[src/rtl/hwpe_multi_stream_ctrl_pkg.sv]
// ============================================================================
// Module : hwpe_multi_stream_ctrl_pkg
// Brief  : State encoding and default sizing for the multi-stream HWPE control FSM.
// Rev    : 1.0  initial release
// ============================================================================
`default_nettype none

package hwpe_multi_stream_ctrl_pkg;

  localparam int unsigned c_def_n_src  = 2;
  localparam int unsigned c_def_n_snk  = 1;
  localparam int unsigned c_def_cnt_w  = 16;
  localparam int unsigned c_def_iter_w = 16;

  typedef enum logic [2:0] {
    IDLE      = 3'd0,
    START     = 3'd1,
    WAIT      = 3'd2,
    COMPUTE   = 3'd3,
    UPDATE    = 3'd4,
    TERMINATE = 3'd5
  } state_t;

endpackage

`default_nettype wire

[src/rtl/hwpe_multi_stream_ctrl_fsm.sv]
// ============================================================================
// Module : hwpe_multi_stream_ctrl_fsm
// Brief  : Job-level control FSM that launches N_SRC/N_SNK streams plus the
//          engine per iteration and steps the uloop until it reports done.
// Rev    : 1.0  initial release
// ============================================================================
`default_nettype none

module hwpe_multi_stream_ctrl_fsm
  import hwpe_multi_stream_ctrl_pkg::*;
#(
  parameter int unsigned N_SRC  = c_def_n_src,
  parameter int unsigned N_SNK  = c_def_n_snk,
  parameter int unsigned CNT_W  = c_def_cnt_w,
  parameter int unsigned ITER_W = c_def_iter_w
) (
  input  logic              clk_i,
  input  logic              rst_ni,
  input  logic              clear_i,
  input  logic              start_i,
  input  logic              abort_i,
  input  logic [N_SRC-1:0]  src_en_i,
  input  logic [N_SNK-1:0]  snk_en_i,
  input  logic [N_SRC-1:0]  src_ready_start_i,
  input  logic [N_SNK-1:0]  snk_ready_start_i,
  output logic [N_SRC-1:0]  src_req_start_o,
  output logic [N_SNK-1:0]  snk_req_start_o,
  input  logic [CNT_W-1:0]  cnt_limit_i,
  input  logic [CNT_W-1:0]  eng_cnt_i,
  input  logic              eng_ready_i,
  output logic              eng_start_o,
  output logic              eng_clear_o,
  output logic              eng_enable_o,
  input  logic              ucode_valid_i,
  input  logic              ucode_done_i,
  output logic              ucode_enable_o,
  output logic              ucode_clear_o,
  output logic              done_o,
  output logic              evt_o,
  output logic              busy_o,
  output logic [ITER_W-1:0] iter_cnt_o
);

  state_t              r_state;
  state_t              w_state_nxt;
  logic [ITER_W-1:0]   r_iter_cnt;
  logic [ITER_W-1:0]   w_iter_cnt_nxt;
  logic                w_all_rdy;
  logic                w_zero_len;
  logic                w_launch;

  // Disabled streams never hold back a launch.
  assign w_all_rdy  = (&(src_ready_start_i | ~src_en_i)) & (&(snk_ready_start_i | ~snk_en_i));
  assign w_zero_len = (cnt_limit_i == '0);

  always_ff @(posedge clk_i or negedge rst_ni) begin
    if (!rst_ni) begin
      r_state    <= IDLE;
      r_iter_cnt <= '0;
    end else begin
      r_state    <= w_state_nxt;
      r_iter_cnt <= w_iter_cnt_nxt;
    end
  end

  always_comb begin
    w_state_nxt    = r_state;
    w_iter_cnt_nxt = r_iter_cnt;
    w_launch       = 1'b0;
    eng_start_o    = 1'b0;
    eng_clear_o    = 1'b1;
    eng_enable_o   = 1'b1;
    ucode_enable_o = 1'b0;
    ucode_clear_o  = 1'b0;
    done_o         = 1'b0;

    case (r_state)
      IDLE: begin
        ucode_clear_o = 1'b1;
        if (start_i) begin
          w_state_nxt    = START;
          w_iter_cnt_nxt = '0;
        end
      end

      START, WAIT: begin
        eng_clear_o = 1'b0;
        if (!w_all_rdy) begin
          eng_enable_o = 1'b0;
          w_state_nxt  = WAIT;
        end else if (w_zero_len) begin
          w_state_nxt = UPDATE;
        end else begin
          w_launch    = 1'b1;
          eng_start_o = 1'b1;
          w_state_nxt = COMPUTE;
        end
      end

      COMPUTE: begin
        eng_clear_o = 1'b0;
        eng_start_o = eng_ready_i;
        if (eng_cnt_i == cnt_limit_i) begin
          w_state_nxt = UPDATE;
          if (!(&r_iter_cnt)) begin
            w_iter_cnt_nxt = r_iter_cnt + 1'b1;
          end
        end
      end

      UPDATE: begin
        if (!ucode_valid_i) begin
          ucode_enable_o = 1'b1;
        end else if (ucode_done_i) begin
          w_state_nxt = TERMINATE;
        end else if (!w_all_rdy) begin
          w_state_nxt = WAIT;
        end else if (!w_zero_len) begin
          w_launch    = 1'b1;
          eng_start_o = 1'b1;
          w_state_nxt = COMPUTE;
        end
      end

      TERMINATE: begin
        eng_enable_o = 1'b0;
        if (w_all_rdy) begin
          done_o      = 1'b1;
          w_state_nxt = IDLE;
        end
      end

      default: begin
        w_state_nxt = IDLE;
      end
    endcase

    // Abort and clear override any pulse or transition decided above.
    if (abort_i && (r_state != IDLE)) begin
      w_launch       = 1'b0;
      eng_start_o    = 1'b0;
      ucode_enable_o = 1'b0;
      done_o         = 1'b0;
      w_state_nxt    = TERMINATE;
      w_iter_cnt_nxt = r_iter_cnt;
    end
    if (clear_i) begin
      w_launch       = 1'b0;
      eng_start_o    = 1'b0;
      ucode_enable_o = 1'b0;
      done_o         = 1'b0;
      w_state_nxt    = IDLE;
      w_iter_cnt_nxt = '0;
    end
  end

  assign src_req_start_o = w_launch ? src_en_i : '0;
  assign snk_req_start_o = w_launch ? snk_en_i : '0;
  assign evt_o           = done_o;
  assign busy_o          = (r_state != IDLE);
  assign iter_cnt_o      = r_iter_cnt;

endmodule

`default_nettype wire
[config.mk]
export PLATFORM = ihp-sg13g2
export DESIGN_NAME = hwpe_multi_stream_ctrl_fsm
export DESIGN_NICKNAME = d
export VERILOG_FILES = /design/src/rtl/hwpe_multi_stream_ctrl_pkg.sv /design/src/rtl/hwpe_multi_stream_ctrl_fsm.sv
export SDC_FILE = /design/constraint.sdc
export NUM_CORES = 1
export LEC_CHECK = 0
export BUFFER_PORTS_ARGS = -buffer_cell sg13g2_buf_2
export CAP_MARGIN = 15
export CORE_AREA = 25 25 102 105
export DETAILED_ROUTE_END_ITERATION = 7
export DIE_AREA = 0 0 127 130
export GPL_TIMING_DRIVEN = 0
export PLACE_DENSITY = 0.81
export SYNTH_ARGS = -nofsm -noshare
export SYNTH_HDL_FRONTEND = slang
export SYNTH_SLANG_ARGS = --single-unit
[constraint.sdc]
create_clock -name clk_i -period 1.4 [get_ports clk_i]
set_input_delay 0.28 -clock clk_i [delete_from_list [all_inputs] [get_ports clk_i]]
set_output_delay 0.28 -clock clk_i [all_outputs]
set_load 0.03 [all_outputs]
==> results of run 1 <==
[layout make-up]
type                    count  area share, %
clock buffers               7          2.047
plain buffers               9          3.113
flip-flops and latches     19          22.00
repair buffers            117          26.23
inverters                  12          1.578
clock inverters             1         0.1279
multi-input cells         168          44.90
[final timing paths]
| kind | start | endpoint | slack, ns | depth (start not counted) |
|---|---|---|---|---|
| setup reg to reg | r_state[0]$_DFFE_PN0P_ | r_state[2]$_DFFE_PN0P_ | -0.01 | 11 |
| max in group asynchronous | rst_ni | iter_cnt_o[2]$_DFFE_PN0P_ | 0.72 | 3 |
| setup / recovery | r_state[0]$_DFFE_PN0P_ | src_req_start_o[1] | -0.07 | 8 |
| hold / removal | iter_cnt_o[15]$_DFFE_PN0P_ | iter_cnt_o[15]$_DFFE_PN0P_ | 0.31 | 2 |
| hold reg to reg | iter_cnt_o[15]$_DFFE_PN0P_ | iter_cnt_o[15]$_DFFE_PN0P_ | 0.31 | 2 |
| min in group asynchronous | rst_ni | iter_cnt_o[4]$_DFFE_PN0P_ | 0.39 | 2 |
[cell usage after synthesis, drive strengths merged]
| cell | instances | area share (%) |
|---|---|---|
| o21ai | 18 | 5.6 |
| xnor2 | 1 | 0.50 |
| or2 | 3 | 0.93 |
| mux2 | 2 | 1.2 |
| and3 | 1 | 0.43 |
| or3 | 4 | 1.7 |
| nand3 | 11 | 3.4 |
| nand2b | 7 | 2.4 |
| a21o | 9 | 3.9 |
| and2 | 8 | 2.5 |
| a21oi | 15 | 4.8 |
| or4 | 4 | 2.0 |
| and4 | 2 | 0.99 |
| xor2 | 16 | 7.9 |
| nor3 | 12 | 4.2 |
| buf | 11 | 4.4 |
| a221oi | 2 | 0.99 |
| nand3b | 4 | 1.7 |
| nand2 | 13 | 3.3 |
| nor2 | 7 | 1.7 |
| dfrbpq | 19 | 32 |
| nand4 | 9 | 3.3 |
| a22oi | 2 | 0.74 |
| nor2b | 5 | 1.5 |
| nor4 | 13 | 5.6 |
| inv | 12 | 2.2 |
[where the power goes]
group          internal [mW]  switching, mW
combinational          0.492          0.552
sequential             0.789         0.0298
clock                  0.149          0.122
total                   1.43          0.704
[repair_timing]
action	CTS	global route
setup endpoints to repair	22	23
gates resized for setup	28	17
setup buffers	25	14
hold endpoints to repair	0	0
pin swaps	15	10
hold buffers	0	0
[registers in the layout, summed over array words and instances, names as in the netlist]
register,count
iter_cnt_o,16
r_state,3
[per-layer routing]
layer	share of wire (%)	GRT usage, %
Metal3	48	12.58
Metal5	0	0
Metal4	5.4	0.3000
Metal2	47	16.01
[cells by family (layout without fill, tap and decap cells)]
family / count (synthesis) / count (layout) / synth area share [%]
simple gates: 103 / 103 / 35.83
compound gates: 46 / 46 / 16.05
buf+inv: 23 / 146 / 6.634
flops: 19 / 19 / 31.80
xor+xnor: 17 / 17 / 8.432
mux: 2 / 2 / 1.240
[layout by cell type (no fill, tap or decap), types with 4 or more instances in the layout]
master / netlist / final
a21oi_1: 14 / 12
nor2_1: 7 / 5
nor3_2: 2 / 6
xor2_1: 16 / 16
nor4_2: 2 / 5
or3_1: 4 / 4
or4_1: 4 / 4
o21ai_1: 18 / 18
a21o_1: 9 / 7
and2_1: 8 / 5
inv_1: 12 / 12
buf_8: 2 / 8
nand3_1: 11 / 11
nand2_1: 12 / 10
nand4_1: 9 / 9
nor4_1: 11 / 8
buf_2: 1 / 75
nor2b_1: 5 / 5
dfrbpq_1: 19 / 16
buf_1: 6 / 40
nand2b_1: 6 / 4
nand3b_1: 4 / 4
nor3_1: 10 / 6
buf_4: 2 / 9
[critical path, cell delays in order, from the launching register on]
cell and delay (ns):
dfrbpq_2 0.22, buf_8 0.09, buf_16 0.07, nor3_2 0.10
buf_2 0.10, a21oi_2 0.06, nor3_2 0.13, and2_2 0.16
buf_8 0.08
==> impl_metrics.ini, run 1 <==
[worst_setup_path]
start_kind = flip-flop
critical_path_class = reg -> out
path_max_fanout = 7
cp.arrival_ns = 1.19
cp-end-kind = output pin
worstPathRequired_ns = 1.12

[floorplan]
die_h_um = 130
ios = 73
core_sq_um = 5770
die_area_sq_um = 16510
rows = 20
die_w_um = 127
initial_utilization_pct = 50.72
taps = 0

[routing]
dr_total_vias = 2007
metal3_length_mm = 4.314
wl_metal4_um = 484
wl_metal2_mm = 4.185
wirelength_mm = 8.984
wl_per_cell_um = 26.98
drt_iter0_markers = 131
routed_via_density = 6.027
ant_nets = 0
drt-pass1-iter-count = 4
drc = 0

[timing]
whs_ns = 0.3116
tns_ns = -0.2993
setup_viol = 8
maxSlewHeadroom_pct = 89.29
fin_crit_sh_pct = 105.3
worst_slew_pin_slew_ns = 0.2684
max_freq_mhz = 678.4
hold_violations = 0
setup_slack_ns = -0.07411
rsz0062_at_grt = true
fin_crit_ns = 1.474
drv_fanout = 0
slew_violations = 0
finalClockSkew_ns = 0.003329

[cells_and_area]
finish.instance_area_sq_um = 4255
fill_cells = 265
multi_input_area_sq_um = 1911
fin_cells = 333
register_area_sq_um = 936.2
diodes = 0
layout.nets = 378
drive_gt1_share_pct = 37.54
syn2layout_area_growth_pct = 45.38
postLayoutCoreUtil_pct = 73.74

[status]
status = finished with violations
violations = negative setup slack

[yosys]
synth_nets = 256
syn_avg_cell_area_sq_um = 13.94
synthDistinctLibCells = 34
syn_inst = 210
ys_seq_elements = 19
yosysSeqAreaShare_pct = 31.80
syn_area_sq_um = 2927
yosysWarnings = 1

[placed_design]
portBuffers = 71
post-place-ws_ns = -0.3072
placed_area_sq_um = 3672
place_hpwl_mm = 6.415
gp_congestion = 0.6007
post-place-cells = 291

[job]
cap_viol_max_count = 0

[pwr]
ir_worst_vdd_v = 0.007903
finalPower_mw = 2.133
power_density_nw_per_um2 = 501.4
leakagePower_nw = 128.3

[global_routing]
gr-total-overflow = 0
grt_pass1_vias = 2002
grt_use_total_pct = 7.147
grt_max_degree = 9
grt_pass1_wl_mm = 13.24
antenna_found_initial = 0

[clocking]
cts_buffer_depth = 2
clockRootBuffer = buf_4
clk_pin_slew_ns = 0.04
h-tree-depth = 2
cts_inserted_buffers = 5
clock_sinks = 19
clk_latency_ns = 0.19
cts_tree = built

[hold_path]
hold_class = reg -> reg
(Power assumes the default switching activity.)
==> run 2, diff against run 1 <==
MAX_ROUTING_LAYER = Metal4   (was not set)
==> run 2 against run 1 <==
Net effect: the flow still finishes with violations (negative setup slack); clock skew about the same; largest power group unchanged; critical path type is now in -> out; via count increased by 1.0%; wire length decreased by 0.32%.
==> impl_metrics.ini, run 2 (synthesis gave the netlist of run 1 again) <==
[status]
status = finished with violations
violations = negative setup slack

[floorplan]
initial_utilization_pct = 50.72
ios = 73
core_sq_um = 5770
taps = 0
die_w_um = 127
rows = 20
die_h_um = 130
die_area_sq_um = 16510

[routing]
routed_via_density = 6.124
top_layer = Metal4
wl_metal2_mm = 3.960
wirelength_mm = 8.955
wl_per_cell_um = 27.05
wl_metal4_um = 630
drt_iter0_markers = 160
metal3_length_mm = 4.363
drc = 0
dr_total_vias = 2027
drt-pass1-iter-count = 4
ant_nets = 0

[timing]
fin_crit_ns = 1.517
setup_viol = 10
fin_crit_sh_pct = 108.3
maxSlewHeadroom_pct = 88.90
finalClockSkew_ns = 0.003160
drv_fanout = 0
setup_slack_ns = -0.1168
worst_slew_pin_slew_ns = 0.2784
tns_ns = -0.7989
max_freq_mhz = 659.3
whs_ns = 0.3066
rsz0062_at_grt = true
hold_violations = 0
slew_violations = 0

[clocking]
clockRootBuffer = buf_4
clk_latency_ns = 0.19
clock_sinks = 19
clk_pin_slew_ns = 0.04
cts_inserted_buffers = 5
cts_buffer_depth = 2
h-tree-depth = 2
cts_tree = built

[pwr]
cellInternalPower_mw = 1.428
ir_worst_vdd_v = 0.007453
p_clk_share_pct = 12.7
power_switching_mw = 0.7065
power_density_nw_per_um2 = 497.5
pwr-share-comb_pct = 49.0
swShare_pct = 33.10
finalPower_mw = 2.135
p_seq_share_pct = 38.4
leakagePower_nw = 127.7

[cells_and_area]
mostFrequentLayoutCell = buf_2
diodes = 0
mostFrequentLayoutCells = 72 x buf_2, 40 x buf_1, 18 x o21ai_1
largest_reg_flops = 16
postLayoutCoreUtil_pct = 74.37
fill_cells = 261
drive_gt1_share_pct = 38.97
syn2layout_area_growth_pct = 46.62
layout.nets = 376

[worst_setup_path]
r2r_setup_slack_ns = -0.08
cp_slowest_cell = buf_1
path_cells = buf_2, nand2b_1, and3_1, buf_1, nand2_2, nor3_2, and2_2, buf_8
crit_family = simple AND/OR/NAND/NOR gates
worstPathRequired_ns = 1.12
cp-end-kind = output pin
cp.arrival_ns = 1.24
worst-path-buf-inv = 3
critical_path_class = in -> out
start_kind = input port
max_stage_delay_ns = 0.17
path_max_fanout = 7

[hold_path]
hold_class = reg -> reg

[global_routing]
gr-total-overflow = 0
grt_max_degree = 9
grt_pass1_vias = 2012
grt_pass1_wl_mm = 13.29
grt_use_total_pct = 9.860
antenna_found_initial = 0

[job]
cap_viol_max_count = 0

[placed_design]
gp_congestion = 0.7533
place_hpwl_mm = 6.415
post-place-ws_ns = -0.3072
portBuffers = 71
run 2: changes by cell type in the layout (fill, tap and decap cells not counted):
cell / before / now
buf_8: 8 / 11
dfrbpq_2: 3 / 7
nor4_2: 5 / 6
buf_4: 9 / 7
nor4_1: 8 / 7
buf_2: 75 / 72
nand2_2: 3 / 4
dfrbpq_1: 16 / 12
nand2_1: 10 / 9
run 2: power groups by stage:
stage               Combinational (mW)  Clock (mW)  Sequential [mW]
floorplan                        0.467           0            0.812
global placement                 0.668           0            0.818
detailed placement               0.695           0            0.817
CTS                              0.880       0.280            0.821
global route                      1.12       0.307            0.820
finish                            1.05       0.270            0.819
run 2: path summary, 6_finish.rpt:
kind / from / to / cells past startpoint
min: iter_cnt_o[15]$_DFFE_PN0P_ / iter_cnt_o[15]$_DFFE_PN0P_ / 2
min in group asynchronous: rst_ni / iter_cnt_o[4]$_DFFE_PN0P_ / 2
max in group asynchronous: rst_ni / iter_cnt_o[11]$_DFFE_PN0P_ / 3
min reg2reg: iter_cnt_o[15]$_DFFE_PN0P_ / iter_cnt_o[15]$_DFFE_PN0P_ / 2
max reg2reg: r_state[2]$_DFFE_PN0P_ / r_state[2]$_DFFE_PN0P_ / 11
max: src_ready_start_i[0] / src_req_start_o[1] / 8
run 2: layer usage:
layer   GRT usage [%]  up-vias
Metal1              -     1015
Metal2          16.03      914
Metal3          12.56       98
Metal4         0.3000        0
Metal5              -        -
run 2: layout make-up:
class / instances / area, sq um / area share, %
Timing Repair Buffer: 115 / 1132 / 26.38
Multi-Input combinational cell: 168 / 1925 / 44.86
Inverter: 12 / 67.13 / 1.564
Clock buffer: 7 / 87.09 / 2.030
Buffer: 9 / 130.6 / 3.044
Sequential cell: 19 / 943.5 / 21.99
Clock inverter: 1 / 5.443 / 0.1268
run 2: per-stage QoR:
stage | area, sq um | cells
6_report | 4291 | 331
5_1_grt | 4291 | 331
4_1_cts | 4086 | 322
2_1_floorplan | 2956 | 210
3_5_place_dp | 3672 | 291
3_3_place_gp | 3600 | 281
run 2: what timing repair did:
item | 4_1_cts | 5_1_grt
resized for setup | 28 | 25
endpoints found under the hold margin | 0 | 0
setup buffers | 25 | 12
gates cloned | 0 | 0
hold buffers | 0 | 0
pin swaps | 15 | 10
setup endpoints to repair | 22 | 23
run 2: worst reg2reg max path, stage delays in order (launching register included):
cell	delay (ns)
dfrbpq_2	0.19
buf_8	0.08
nor3_2	0.12
inv_2	0.07
a21oi_2	0.09
nand2_2	0.08
buf_2	0.10
buf_1	0.07
buf_1	0.07
o21ai_1	0.18
nand2b_2	0.16
mux2_1	0.16
==> run 3, diff against run 2 <==
ABC_AREA = 1   (was not set)
BUFFER_PORTS_ARGS = -buffer_cell sg13g2_buf_4   (was -buffer_cell sg13g2_buf_2)
PLACE_DENSITY = 0.8   (was 0.81)
==> run 3 against run 2 <==
Net effect: the run still ends with negative setup slack unresolved; non-clock buffer count did not move; power increased by 15%; first-iteration DRC count decreased by 19%; utilization up 5.8 points; register-to-register slack worse by 0.12 ns.
==> impl_metrics.ini, run 3 <==
[worst_setup_path]
r2r_setup_slack_ns = -0.20
setup.worst_path.end = iter_cnt_o[13]$_DFFE_PN0P_
path_depth = 12
path_cells = buf_4, xnor2_1, nand3_1, nor3_1, nand4_1, nor4_1, nor2_1, nor2_2, buf_1, buf_1, nand3_1, nand2_2
worst-path-buf-inv = 3
cp.arrival_ns = 1.76
cp_slowest_cell = buf_1
regToRegEndpoint = iter_cnt_o[4]$_DFFE_PN0P_
reg2regPathDepth = 15
critPathLaunch = cnt_limit_i[6]
worstPathRequired_ns = 1.48
critical_path_class = in -> reg
start_kind = input port
worstReg2RegStart = iter_cnt_o[0]$_DFFE_PN0P_
path_max_fanout = 8
crit_family = simple AND/OR/NAND/NOR gates
max_stage_delay_ns = 0.18
cp-end-kind = flip-flop

[global_routing]
grt_max_degree = 9
grt_pass1_vias = 1947
gr-max-usage-layer = Metal2
use_metal4_pct = 0.2182
grt_use_total_pct = 9.717
grt_util_metal3_pct = 13.13
antenna_found_initial = 0
gr-total-overflow = 0
use_metal2_pct = 14.94
grt_pass1_wl_mm = 12.82

[yosys]
yosysSeqAreaShare_pct = 32.51
ys_top_cells_by_count = 35 x nor2_1, 33 x inv_1, 29 x nand2_1, 23 x nand2_2, 22 x nand3_1
synth_area_leaders = dfrbpq_1 33%, nor2_1 8.9%, nand2_2 8.7%
synth_nets = 282
syn_inst = 236
yosys.area.top_type = dfrbpq_1
yosysTopAreaCellShare_pct = 32.51
yosysWarnings = 1
yosysMostFrequentCell = nor2_1
synthFlopType = dfrbpq_1
syn_area_sq_um = 2863
ys_seq_elements = 19
synthDistinctLibCells = 22
syn_avg_cell_area_sq_um = 12.13

[clocking]
h-tree-depth = 2
cts_buffer_depth = 2
clk_latency_ns = 0.20
cts_inserted_buffers = 5
clk_pin_slew_ns = 0.05
clockRootBuffer = buf_4
cts_tree = built
clock_sinks = 19
holdBufCountCts = 0

[pwr]
power_switching_mw = 0.8419
ir_worst_vdd_v = 0.01686
pwr-share-comb_pct = 54.9
p_clk_share_pct = 11.4
power_density_nw_per_um2 = 530.2
cellInternalPower_mw = 1.609
swShare_pct = 34.35
p_seq_share_pct = 33.6
leakagePower_nw = 116.2

[timing]
rsz0062_at_grt = true
worst_slew_pin_slew_ns = 0.2424
setup_viol = 25
slew_violations = 0
setup_slack_ns = -0.2745
drv_fanout = 0
maxSlewHeadroom_pct = 90.33
fin_crit_ns = 1.675
finalClockSkew_ns = 0.009111
hold_violations = 0
max_freq_mhz = 597.2
fin_crit_sh_pct = 119.6
tns_ns = -4.568

[cells_and_area]
diodes = 0
largest_reg_flops = 16
mostFrequentLayoutCells = 70 x buf_4, 42 x buf_1, 28 x nand2_2
drive_gt1_share_pct = 41.87
finish.instance_area_sq_um = 4623
syn2layout_area_growth_pct = 61.47
mostFrequentLayoutCell = buf_4
layout.nets = 408
postLayoutCoreUtil_pct = 80.13

[routing]
routed_via_density = 5.339
wirelength_mm = 8.878
wl_metal2_mm = 4.064
dr_total_vias = 1938
metal3_length_mm = 4.445
wl_per_cell_um = 24.46
wl_metal4_um = 367
drt-pass1-iter-count = 4
drc = 0
drt_iter0_markers = 129
ant_nets = 0

[floorplan]
die_h_um = 130
ios = 73
die_area_sq_um = 16510
rows = 20
initial_utilization_pct = 49.62
die_w_um = 127
taps = 0
core_sq_um = 5770

[placed_design]
placed_area_sq_um = 4006
portBuffers = 72
gp_congestion = 0.7538
place_hpwl_mm = 6.410
post-place-ws_ns = -0.9097

[status]
violations = negative setup slack
status = finished with violations

[job]
cap_viol_max_count = 0

[hold_path]
hold_class = reg -> reg
==> run 3: what timing repair did <==
item,in CTS,in global routing
setup buffers,29,17
resized for setup,27,17
endpoints found under the setup margin,23,27
pin swaps,11,16
endpoints found under the hold margin,0,0
==> run 3: worst register-to-register path: cells and delay by family, from the launching register on <==
family                 cells  stage delay (ns)
buffers and inverters      3             0.27
and+or+nand+nor           12             1.03
DFF                        1             0.19
==> run 3: logic make-up (layout without fill, tap and decap cells) <==
family,after synthesis,in the layout,share of synthesized area (%)
AOI/OAI and AO/OA,9,9,2.914
DFF,19,19,32.51
xor gates and xnor gates,17,17,8.619
and+or+nand+nor,153,153,47.78
buffers and inverters,38,165,8.175
==> run 3: worst min-delay path by stage <==
stage	end	start	cells past startpoint
2_1_floorplan	r_state[0]$_DFFE_PN0P_	r_state[0]$_DFFE_PN0P_	2
3_5_place_dp	iter_cnt_o[3]$_DFFE_PN0P_	iter_cnt_o[3]$_DFFE_PN0P_	2
6_report	iter_cnt_o[3]$_DFFE_PN0P_	iter_cnt_o[3]$_DFFE_PN0P_	2
4_1_cts	iter_cnt_o[3]$_DFFE_PN0P_	iter_cnt_o[3]$_DFFE_PN0P_	2
3_3_place_gp	iter_cnt_o[3]$_DFFE_PN0P_	iter_cnt_o[3]$_DFFE_PN0P_	2
5_1_grt	r_state[0]$_DFFE_PN0P_	clear_i	4
==> run 3: routing by layer <==
metal   vias up  share of wire [%]
Metal1     1032                  -
Metal2      844                 46
Metal3       62                 50
Metal4        0                4.1
Metal5        -                  0
==> run 3: layout make-up <==
class,instances,area (sq um)
clock buffers,7,87.09
plain buffers,5,56.25
fillers,244,1147
flip-flops and latches,19,943.5
multi-input cells,179,1767
inverters,33,203.2
repair buffers,119,1560
clock inverters,1,5.443
==> run 3: power by group through the flow <==
stage / combinational, mW / clock [mW] / sequential [mW]
floorplan: 0.551 / 0 / 0.824
global placement: 0.881 / 0 / 0.824
detailed placement: 0.905 / 0 / 0.824
CTS: 1.21 / 0.285 / 0.823
global route: 1.45 / 0.310 / 0.827
finish: 1.35 / 0.280 / 0.825
==> run 3: per-stage QoR <==
step / power [mW] / hold WS, ns / instances
2_1_floorplan: 1.374 / 0.2997 / 236
3_3_place_gp: 1.705 / 0.2920 / 308
3_5_place_dp: 1.729 / 0.2950 / 315
4_1_cts: 2.315 / 0.3035 / 351
5_1_grt: 2.585 / 0.3217 / 363
6_report: 2.451 / 0.3011 / 363
